### src/rtl/load_align_unit.sv
// RV32I load unit: issues one word-aligned data-memory read per load and
// right-aligns / sign- or zero-extends the returned data for writeback.
module load_align_unit (
   input  logic        clk,
   input  logic        rst,
   input  logic        req_valid,
   output logic        req_ready,
   input  logic [31:0] addr,
   input  logic [2:0]  funct3,
   input  logic [4:0]  rd,
   output logic        mem_req,
   output logic [31:0] mem_addr,
   input  logic        mem_ack,
   input  logic [31:0] mem_rdata,
   output logic        resp_valid,
   input  logic        resp_ready,
   output logic [31:0] resp_data,
   output logic [4:0]  resp_rd,
   output logic        resp_err
);

   typedef enum logic [1:0] {
      IDLE = 2'd0,
      REQ  = 2'd1,
      RESP = 2'd2
   } state_t;

   state_t      state, state_nx;
   logic [1:0]  off_q;
   logic [2:0]  f3_q;
   logic        req_err;
   logic [31:0] sh;
   logic [31:0] ext;

   always_comb begin
      req_err = 1'b1;
      case (funct3)
         3'b000, 3'b100: req_err = 1'b0;
         3'b001, 3'b101: req_err = addr[0];
         3'b010:         req_err = |addr[1:0];
         default:        req_err = 1'b1;
      endcase
   end

   always_comb begin
      state_nx = state;
      case (state)
         IDLE:    if (req_valid)  state_nx = req_err ? RESP : REQ;
         REQ:     if (mem_ack)    state_nx = RESP;
         RESP:    if (resp_ready) state_nx = IDLE;
         default: state_nx = IDLE;
      endcase
   end

   // lw is only ever issued aligned, so sh equals mem_rdata for that case
   always_comb begin
      sh  = mem_rdata >> {off_q, 3'b000};
      ext = sh;
      case (f3_q)
         3'b000:  ext = {{24{sh[7]}}, sh[7:0]};
         3'b100:  ext = {24'b0, sh[7:0]};
         3'b001:  ext = {{16{sh[15]}}, sh[15:0]};
         3'b101:  ext = {16'b0, sh[15:0]};
         default: ext = sh;
      endcase
   end

   always_ff @(posedge clk) begin
      if (rst) state <= IDLE;
      else     state <= state_nx;
   end

   always_ff @(posedge clk) begin
      if (rst) begin
         off_q     <= '0;
         f3_q      <= '0;
         mem_addr  <= '0;
         resp_data <= '0;
         resp_rd   <= '0;
         resp_err  <= 1'b0;
      end else if (state == IDLE && req_valid) begin
         off_q     <= addr[1:0];
         f3_q      <= funct3;
         mem_addr  <= {addr[31:2], 2'b00};
         resp_data <= '0;
         resp_rd   <= rd;
         resp_err  <= req_err;
      end else if (state == REQ && mem_ack) begin
         resp_data <= ext;
      end
   end

   assign req_ready  = (state == IDLE);
   assign mem_req    = (state == REQ);
   assign resp_valid = (state == RESP);

endmodule

### config.mk
export PLATFORM = asap7
export DESIGN_NAME = load_align_unit
export DESIGN_NICKNAME = d
export VERILOG_FILES = /design/src/rtl/load_align_unit.sv
export SDC_FILE = /design/constraint.sdc
export NUM_CORES = 1
export LEC_CHECK = 0
export ABC_CLOCK_PERIOD_IN_PS = 230
export BUFFER_PORTS_ARGS = -buffer_cell BUFx4_ASAP7_75t_R
export CORE_MARGIN = 1.2
export CORE_UTILIZATION = 47
export CORNER = TC
export CTS_BUF_LIST = BUFx8_ASAP7_75t_R
export CTS_CLUSTER_DIAMETER = 8
export DETAILED_ROUTE_END_ITERATION = 7
export GPL_TIMING_DRIVEN = 0
export PLACE_DENSITY = 0.82
export RECOVER_POWER = 25
export SLEW_MARGIN = 10
export SYNTH_ARGS = -nofsm -noshare
export SYNTH_HDL_FRONTEND = slang
export SYNTH_SLANG_ARGS = --single-unit
### constraint.sdc
# times in ps, capacitances in fF
create_clock -name clk -period 230 [get_ports clk]
set_input_delay 23 -clock clk [delete_from_list [all_inputs] [get_ports clk]]
set_output_delay 23 -clock clk [all_outputs]
set_load 10 [all_outputs]
; ---- Yosys cells after proc, flatten, opt, wreduce, memory -nomap -nowiden
; Index checks and enable logic that the tools add are counted.
[classes]
n_eq_ne = 12
shift = 1
mux = 7
reduce_logical = 10
[ops]
columns = operator, count
row1 = one-hot mux 32 bit (4 select lines), 1
row2 = >> shifter 32 x 5 -> 32 bit, 1
row3 = "== test 3 bit, second input constant", 4
row4 = two-way mux 2 bit, 4
row5 = OR reduction 2 bit, 4
row6 = "== test 3 x 1 -> 1 bit, second input constant", 2
row7 = zero test 3 bit, 2
row8 = one-hot mux 2 bit (3 select lines), 1
row9 = "!= test 2 x 1 -> 1 bit, second input constant", 2
row10 = "== test 3 x 2 -> 1 bit, second input constant", 1
row11 = one-hot mux 1 bit (3 select lines), 1
row12 = AND reduction 3 bit, 1
row13 = "== test 2 x 1 -> 1 bit, second input constant", 1
row14 = "== test 2 bit, second input constant", 1
row15 = logical AND 1 bit, 2
row16 = zero test 2 bit, 1
row17 = "!= test 2 bit, second input constant", 1
[word_totals]
reg_bits = 75
word_cells = 37

; ---- Depth between registers and ports, before layout
; Gate-level depths: netlist of the first run.
[depth]
ltp_word = 6
mapped_depth = 7

; ---- Worst setup path before layout of the first run
; OpenSTA, ideal clock, no wires.
[synth_timing]
path_kind = register -> register
start = register off_q[0]
end = register resp_data[30]
setup_time_ps = 20.1
arrival_ps = 227.6
path_slack_ps = -17.7
path_stages_with_launch = 8
path_buffers = 2
period_less_slack_ps = 247.7
path_cell_list = DFFHQNx1 > BUFx6f > INVx3 > AO211x2 > AND3x1 > OA211x2 > BUFx6f > OA211x2
[synth_via]
elab_chain_cells = 2
[synth_lines]
columns = element, line_no
row1 = start: declaration, 29  ; logic [1:0] off_q;
row2 = start signal: assignment, 82  ; off_q <= addr[1:0];
row3 = >> shifter 32 x 5 -> 32 bit, 57  ; sh = mem_rdata >> {off_q, 3'b000};
row4 = one-hot mux 32 bit (4 select lines), 59  ; case (f3_q)
row5 = end signal: assignment, 89  ; resp_data <= ext;
row6 = end: declaration, 17  ; output logic [31:0] resp_data,
; Every way passes these cells.
; A chain may end at the register's enable or synchronous reset.

; ---- Worst setup path in the final report of the first run
[layout_timing]
start = register off_q[0]
end = register resp_data[25]
; Same word-level chain as after synthesis.

==> results of run 1 <==
[logic make-up after synthesis]
group / count (synthesis)
buffers and inverters: 113
other: 1
AOI/OAI and AO/OA: 145
DFF: 75
and+or+nand+nor: 69
[routing by layer]
layer  up-vias  GRT usage [%]  share of wire (%)
M4          97          4.958                 12
M2        2370          19.89                 33
M1        1769              -                  -
M6           0              0                  0
M7           -              0                  0
M5           0          3.610                5.4
M3         348          21.77                 49
[area by class of cell]
type / count / area share, %
multi-input combinational: 215 / 31.19
sequential: 75 / 29.39
timing repair buffer: 198 / 25.12
inverter: 84 / 5.074
buffer: 28 / 3.213
tap: 74 / 2.900
clock buffer: 10 / 2.351
clock inverter: 6 / 0.6466
tie: 2 / 0.1176
[worst max-delay path by stage]
stage,depth (start not counted),to,startpoint,slack [ps]
2_1_floorplan,7,resp_data[30],off_q[0],-15
3_3_place_gp,7,resp_data[28],off_q[0],-27
3_5_place_dp,7,resp_data[25],off_q[0],-29
4_1_cts,7,resp_data[25],off_q[0],-19
5_1_grt,7,resp_data[25],off_q[0],-23
6_report,7,resp_data[25],off_q[0],-21
[power breakdown]
group | internal (mW) | switching, mW | total (mW)
Clock | 0.159 | 0.146 | 0.305
Sequential | 0.419 | 0.00896 | 0.428
Combinational | 0.141 | 0.175 | 0.316
[state kept, by name (all words and copies together), names as in the netlist]
name,flops
off_q,2
state,2
resp_data,32
mem_addr,30
f3_q,3
resp_err,1
resp_rd,5
[synthesized netlist by cell type (all sizes together)]
library cell	number	area share, %
INV	84	7.3
DFFHQN	75	43
AO22	48	12
AO21	43	7.4
OA211	40	9.2
BUF	29	4.5
NAND2	27	4.7
AND2	24	4.3
NOR2	8	1.4
OAI21	7	1.6
AND3	5	0.86
OR3	3	0.52
AO211	2	0.92
AO32	2	0.46
AND4	1	0.20
AO221	1	0.29
AO31	1	0.46
AOI21	1	0.23
OR2	1	0.17
TIELO	1	0.086
[worst min-delay path, delay by kind of cell]
kind | cells | cell delay, ps
AOI/OAI and AO/OA | 1 | 10
buffers and inverters | 1 | 20
and+or+nand+nor | 1 | 17
[through the flow]
stage               power [mW]  util (%)
floorplan               0.6368         -
global placement        0.7259     66.11
detailed placement      0.7285     66.11
CTS                      1.046     72.24
global route             1.071     72.22
finish                   1.049     72.22
[timing repair]
item	4_1_cts	5_1_grt
setup buffers	6	3
hold buffers	41	0
cloned	1	1
endpoints found under the hold margin	41	0
pin swaps	17	2
resized for setup	15	8
endpoints found under the setup margin	33	35
==> out/qor.txt, run 1 <==
Global route overflow - 0
Crit end category - flop
XOR/XNOR Fraction of Synth Area - 0%
Largest family of logic cells by synthesized area - compound AO/OA/AOI/OAI gates
Clock transition at the registers of the reported paths - 16 ps
Routed length on M2 - 466 um
Root Buffer Master - BUFx8
Largest net degree at the start of global routing - 14
Post-layout min period - 250.6 ps
Routed wl M4 - 169 um
RSZ-0062 raised after global routing - true
First-pass GRT wire length - 2.160 mm
Leakage dissipation - 73.79 nW
Antenna Nets Post-Route - 0
IO Count - 150
Top achievable clock speed - 3991 MHz
Core Region - 103.0 um2
Max clock buf depth - 2
Htree depth - 3
Worst Slack Setup Final - -20.60 ps
Worst relative slew slack - 79.54%
Crit-path cells - BUFx6f, AND2x4, AO211x2, AND3x1, OA211x2, BUFx6f, OA211x2
Fillers - 508
Initial DRC count - 92
Max_cap viols - 0
Post-synthesis adder-cell area fraction - 0%
Failing checks - setup timing
Hold path startpoint - resp_ready
Worst R2R Path Depth - 7
Row cnt - 37
M3 WL post-DR - 692 um
Die Height - 12.79 um
Worst r2r src - off_q[0]
DR pass1 iterations - 4
Clock latency on the worst-skew pair - 53 ps
Req. time, crit path - 271 ps
Worst Max-Slew Pin Slew - 65.46 ps
Fin. max-slew vios - 0
Synth Register Bits - 75
Port bufs - 147
Commonest non-fill, non-tap cell in the layout - BUFx4
Maximum vdd drop - 0.005556 V
Synth Instances - 403
Commonest non-fill, non-tap cells in the layout - 128 x BUFx4, 81 x INVx1, 75 x DFFHQNx1, 72 x BUFx2, 48 x AO22x1
CTS Buf Count - 9
WHS Endpoint - state[1]
Worst R2R Setup Slack - -21 ps
Total die area - 163.6 um2
Crit path max-delay family - compound AO/OA/AOI/OAI gates
Vias in the first global route - 4435
Worst endpoint data arrival time - 292 ps
Placed cells - 625
Critical R2R Capture - resp_data[25]
Placer Congestion - 0.5836
Footprint of the multi-input gates - 23.21 um2
Die W - 12.79 um
Vias per cell - 6.624
Final setup viols - 29
Crit share post-route - 109.0%
Mean post-synth cell area - 0.1259 um2
Simple-Gate Fraction of Synth Area - 12.04%
Initial Utilization - 49.26%
Sequential Area - 21.87 um2
Worst hold path type - primary input to flop
Final non-filler cell total - 692
Compound-Gate Fraction of Synth Area - 32.98%
Ys Warns - 1
Count of unique library cells instantiated by Yosys - 24
Sequential share of the synthesized area - 43.09%
Hold Fails Final Rpt - 0
Total negative setup slack - -432.4 ps
Cell Area, Placed - 68.12 um2
Layout area overhead - 46.62%
Post-Syn Area - 50.75 um2
WL final - 1.404 mm
Total track usage - 10.31%
CTS tree - done
Critical path fanouts, max - 8
Highest-delay cell along the critical path - DFFHQNx1
Routed wire per std cell - 2.029 um
Fin nets - 690
Worst setup SP type - flop
Worst path bufs/invs - 2
Delay of the slowest critical-path stage - 54 ps
Layout cell share with drive strength beyond 1 - 51.29%
Clk sinks - 75
Clock Skew - 2.694 ps
Status - finished with violations
Hold WS - 3.016 ps
Pwr dens - 14090 mW/mm2
Vias - 4584
Kind of critical path - flop to flop
Antenna diodes - 0
Hpwl dp - 1.033 mm
Worst hold stages - 3
DRC - 0
Fin area - 74.42 um2
Pre-CTS setup slack - -28.66 ps
(Power assumes the default switching activity.)
==> run 2: changes to the inputs <==
--- a/config.mk
+++ b/config.mk
@@ -16,6 +16,7 @@
 export GPL_TIMING_DRIVEN = 0
 export PLACE_DENSITY = 0.82
 export RECOVER_POWER = 25
+export SETUP_SLACK_MARGIN = 50.0
 export SLEW_MARGIN = 10
 export SYNTH_ARGS = -nofsm -noshare
 export SYNTH_HDL_FRONTEND = slang
==> out/qor.txt, run 2 (synthesis gave the netlist of run 1 again) <==
Clock transition at the registers of the reported paths - 17 ps (about the same)
RSZ-0062 raised after global routing - true
Routed length on M2 - 487 um (+4.5%)
Die Height - 12.79 um (unchanged)
Layout cell share with drive strength beyond 1 - 58.62% (+7.3 points)
Pwr dens - 13600 mW/mm2 (-3.5%)
Vias per cell - 6.432 (-2.9%)
Crit end category - flop
CTS Buf Count - 9 (unchanged)
Biggest regs - resp_data (32), mem_addr (30), resp_rd (5)
Status - finished with violations
Total track usage - 10.23% (-0.085 points)
DRC - 0 (unchanged)
Hold Fails Final Rpt - 0 (unchanged)
Total negative setup slack - -463.8 ps (-31.39 ps)
Routed wl M4 - 169 um (unchanged)
Fillers - 435 (-14%)
Leakage dissipation - 86.36 nW (+17%)
Antenna diodes - 0 (unchanged)
Max clock buf depth - 2 (unchanged)
Hpwl dp - 1.031 mm (-0.16%)
Port bufs - 147 (unchanged)
Antenna Nets Post-Route - 0 (unchanged)
Failing checks - setup timing
Top achievable clock speed - 3979 MHz (-0.29%)
Top reg by flops - resp_data
Clock Skew - 2.986 ps (+0.2917 ps)
Kind of critical path - flop to flop
Root Buffer Master - BUFx8
Htree depth - 3 (unchanged)
Worst hold path type - primary input to flop
Pre-CTS setup slack - -30.28 ps (-1.626 ps)
Fin. max-slew vios - 0 (unchanged)
Worst setup SP type - flop
Routed wire per std cell - 2.023 um (-0.27%)
M3 WL post-DR - 717 um (+3.6%)
First-pass GRT wire length - 2.160 mm (unchanged)
WL final - 1.465 mm (+4.3%)
Die W - 12.79 um (unchanged)
Fin nets - 722 (+4.6%)
Initial Utilization - 49.26% (unchanged)
IO Count - 150 (unchanged)
Critical path fanouts, max - 7 (-1)
Core Region - 103.0 um2 (unchanged)
Layout area overhead - 57.54%
Vias in the first global route - 4591 (+3.5%)
Row cnt - 37 (unchanged)
Worst endpoint data arrival time - 292 ps (about the same)
Total die area - 163.6 um2 (unchanged)
Maximum vdd drop - 0.006317 V (+14%)
Vias - 4657 (+1.6%)
Clk sinks - 75 (unchanged)
Worst Slack Setup Final - -21.32 ps (-0.7212 ps)
Initial DRC count - 48 (-48%)
Placer Congestion - 0.5833 (about the same)
Worst Max-Slew Pin Slew - 66.54 ps (+1.076 ps)
DR pass1 iterations - 4 (unchanged)
Max_cap viols - 0 (unchanged)
Clock latency on the worst-skew pair - 53 ps (about the same)
Global route overflow - 0 (unchanged)
Commonest non-fill, non-tap cells in the layout - 81 x INVx1, 79 x BUFx4, 74 x DFFHQNx1, 71 x BUFx2
Largest net degree at the start of global routing - 14 (unchanged)
Final setup viols - 32 (+10%)
Worst relative slew slack - 79.21% (-0.34 points)
CTS tree - done
Req. time, crit path - 270 ps (about the same)
Commonest non-fill, non-tap cell in the layout - INVx1
Max reg flops - 32 (unchanged)
Post-layout min period - 251.3 ps (+0.7212 ps)
Crit share post-route - 109.3% (+0.31 points)
## run 2: timing repair
item,in CTS,in global routing
hold endpoints to repair,41,0
cloned,3,3
setup buffers,27,9
hold buffers,41,0
gates resized for setup,31,125
pin swaps,7,20
setup endpoints to repair,93,141
## run 2: metrics by stage
| stage | instance area (um2) | power (mW) | instances | hold WS [ps] | utilization (%) |
|---|---|---|---|---|---|
| global route | 79.96 | 1.110 | 724 | 2.106 | 77.60 |
| CTS | 77.61 | 1.065 | 712 | 1.574 | 75.32 |
| floorplan | 51.35 | 0.6394 | 404 | 17.71 | - |
| global placement | 68.51 | 0.7287 | 625 | 44.60 | 66.49 |
| detailed placement | 68.51 | 0.7310 | 625 | 45.70 | 66.49 |
| finish | 79.96 | 1.087 | 724 | 3.464 | 77.60 |
## run 2: cell type report
cell class              count  area [um2]  share of cell area (%)
multi-input cells         215       23.98                   30.00
repair buffers            229       22.67                   28.36
flip-flops and latches     75       21.88                   27.37
inverters                  84       3.776                   4.723
plain buffers              29       3.164                   3.957
well taps                  74       2.158                   2.699
clock buffers              10       1.750                   2.188
clock inverters             6      0.4811                  0.6018
tie cells                   2     0.08748                  0.1094
## run 2: worst paths after layout
kind | slack [ps] | start | cells past startpoint | endpoint
setup / recovery | -21 | off_q[0] | 7 | resp_data[30]
hold / removal | 3 | resp_ready | 3 | state[1]
setup reg to reg | -21 | off_q[0] | 7 | resp_data[30]
hold reg to reg | 67 | mem_addr[30] | 2 | mem_addr[30]
## run 2: per-layer routing
metal | GRT usage, % | vias to the layer above | part of all wire, %
M7 | 0 | - | 0
M6 | 0 | 0 | 0
M5 | 4.556 | 0 | 6.1
M4 | 4.595 | 107 | 12
M3 | 21.17 | 350 | 49
M2 | 19.66 | 2367 | 33
M1 | - | 1833 | -
## run 2: worst max-delay path: stages, from the launching register on
cell      delay [ps]
DFFHQNx1          55
BUFx6f            26
AND2x4            21
AO211x2           24
AND3x1            24
OA211x2           38
BUFx6f            23
OA211x2           26
## run 2: report_power, final
group / internal [mW] / switching (mW)
combinational: 0.167 / 0.187
clock: 0.159 / 0.148
sequential: 0.419 / 0.00861
total: 0.744 / 0.343
==> run 3: changes to the inputs <==
--- a/config.mk
+++ b/config.mk
@@ -16,6 +16,7 @@
 export GPL_TIMING_DRIVEN = 0
 export PLACE_DENSITY = 0.82
 export RECOVER_POWER = 25
+export REMOVE_ABC_BUFFERS = 1
 export SETUP_SLACK_MARGIN = 50.0
 export SLEW_MARGIN = 10
 export SYNTH_ARGS = -nofsm -noshare
==> out/qor.txt, run 3 (synthesis gave the netlist of run 1 again) <==
Status - finished with violations
Failing checks - setup timing
Clock Skew - 3.603 ps (+0.6169 ps)
Total die area - 163.6 um2 (unchanged)
Pre-CTS setup slack - -165.0 ps (-134.7 ps)
Worst r2r src - off_q[0]
Row cnt - 37 (unchanged)
Worst Max-Slew Pin Slew - 103.7 ps (+37.15 ps)
Antenna Nets Post-Route - 0 (unchanged)
Hpwl dp - 927 um (-10%)
Worst endpoint data arrival time - 319 ps (+28 ps)
DRC - 0 (unchanged)
Commonest non-fill, non-tap cells in the layout - 80 x BUFx4, 79 x INVx1, 72 x DFFHQNx1, 59 x BUFx2, 43 x AO21x1
WHS Endpoint - state[1]
Vias - 4970 (+6.7%)
Kind of critical path - flop to flop
CTS tree - done
Worst hold stages - 3 (unchanged)
Placed cells - 599 (-4.2%)
Critical path fanouts, max - 8 (+1)
Fin. max-slew vios - 0 (unchanged)
Crit end category - flop
Vias per cell - 6.855 (+6.6%)
Worst R2R Setup Slack - -42 ps (-20 ps)
Die Height - 12.79 um (unchanged)
Worst hold path type - primary input to flop
Global route overflow - 0 (unchanged)
Top achievable clock speed - 3681 MHz (-7.5%)
Final non-filler cell total - 725 (+0.14%)
Top reg by flops - resp_data
Placer Congestion - 0.5783 (-0.86%)
Clock transition at the registers of the reported paths - 17 ps (about the same)
Layout area overhead - 62.42%
Commonest non-fill, non-tap cell in the layout - BUFx4
Initial Utilization - 49.26% (unchanged)
Clock latency on the worst-skew pair - 54 ps (about the same)
WL final - 1.712 mm (+17%)
Leakage dissipation - 91.94 nW (+6.5%)
Port bufs - 147 (unchanged)
Req. time, crit path - 277 ps (+7 ps)
CTS Buf Count - 9 (unchanged)
Total track usage - 12.21% (+2.0 points)
Hold Fails Final Rpt - 0 (unchanged)
Max clock buf depth - 2 (unchanged)
Htree depth - 3 (unchanged)
Largest net degree at the start of global routing - 24 (+10)
Worst relative slew slack - 67.60% (-12 points)
Routed wire per std cell - 2.361 um (+17%)
First-pass GRT wire length - 2.500 mm (+16%)
Worst Slack Setup Final - -41.69 ps (-20.37 ps)
Worst R2R Path Depth - 6 (-1)
Layout cell share with drive strength beyond 1 - 60.83% (+2.2 points)
Max_cap viols - 0 (unchanged)
Fin nets - 724 (+0.28%)
Die W - 12.79 um (unchanged)
Total negative setup slack - -1114 ps (-650.7 ps)
Antenna diodes - 0 (unchanged)
Crit share post-route - 118.1% (+8.9 points)
Post-layout min period - 271.7 ps (+20.37 ps)
Critical R2R Capture - resp_data[27]
Core Region - 103.0 um2 (unchanged)
Root Buffer Master - BUFx8
Worst setup SP type - flop
IO Count - 150 (unchanged)
Initial DRC count - 89 (+85%)
Clk sinks - 75 (unchanged)
Vias in the first global route - 4732 (+3.1%)
Biggest regs - resp_data (32), mem_addr (30), resp_rd (5)
Maximum vdd drop - 0.007058 V (+12%)
RSZ-0062 raised after global routing - true
Pwr dens - 13280 mW/mm2 (-2.3%)
Max reg flops - 32 (unchanged)
Hold path startpoint - rst
Final setup viols - 34 (+6.3%)
DR pass1 iterations - 3 (-1)
[run 3: layer usage]
metal	track usage, %	wire length, um	vias to the layer above
M1	-	-	1849
M2	25.08	570	2533
M3	24.52	827	455
M4	3.555	181	133
M5	6.647	133	0
M6	0	0	0
M7	0	0	-
[run 3: worst max path at each step]
| stage | end | start | slack [ps] |
|---|---|---|---|
| 2_1_floorplan | resp_data[30] | off_q[0] | -123 |
| 3_3_place_gp | resp_data[30] | off_q[0] | -164 |
| 3_5_place_dp | resp_data[27] | off_q[0] | -165 |
| 4_1_cts | resp_data[27] | off_q[0] | -34 |
| 5_1_grt | resp_data[30] | off_q[0] | -45 |
| 6_report | resp_data[27] | off_q[0] | -42 |
[run 3: where the power goes]
group	leakage (nW)	switching (mW)	total (mW)	internal [mW]
Sequential	16.9	0.0109	0.430	0.419
Clock	2.56	0.147	0.289	0.142
Combinational	72.5	0.196	0.376	0.180
Total	91.9	0.354	1.10	0.741
[run 3: area by class of cell]
type                    count  area (um2)
repair buffers            251       26.84
fillers                   438       20.60
flip-flops and latches     75       21.93
multi-input cells         224       25.59
inverters                  84       3.849
well taps                  74       2.158
tie cells                   2     0.08748
clock buffers               9       1.575
clock inverters             6      0.4082
[run 3: metrics by stage]
step           instance area [um2]  hold slack [ps]  total power [mW]  utilization (%)
2_1_floorplan                48.51            17.71            0.6240                -
3_3_place_gp                 65.67            43.48            0.7127            63.73
3_5_place_dp                 66.16            43.70            0.7183            64.21
4_1_cts                      80.70           0.7131             1.077            78.32
5_1_grt                      82.44            2.286             1.116            80.01
6_report                     82.44            2.476             1.095            80.01
[run 3: repair_timing]
item,in CTS,in global routing
setup endpoints to repair,93,142
hold buffers,42,0
hold endpoints to repair,41,0
cloned,16,1
setup buffers,41,11
pin swaps,41,30
gates resized for setup,108,83
[run 3: worst max-delay path, stage by stage (launching register included)]
cell and delay [ps]:
DFFHQNx3 84, BUFx6f 29, AND2x4 20, AO211x2 27
AND3x1 23, OA211x2 44, OA211x2 37
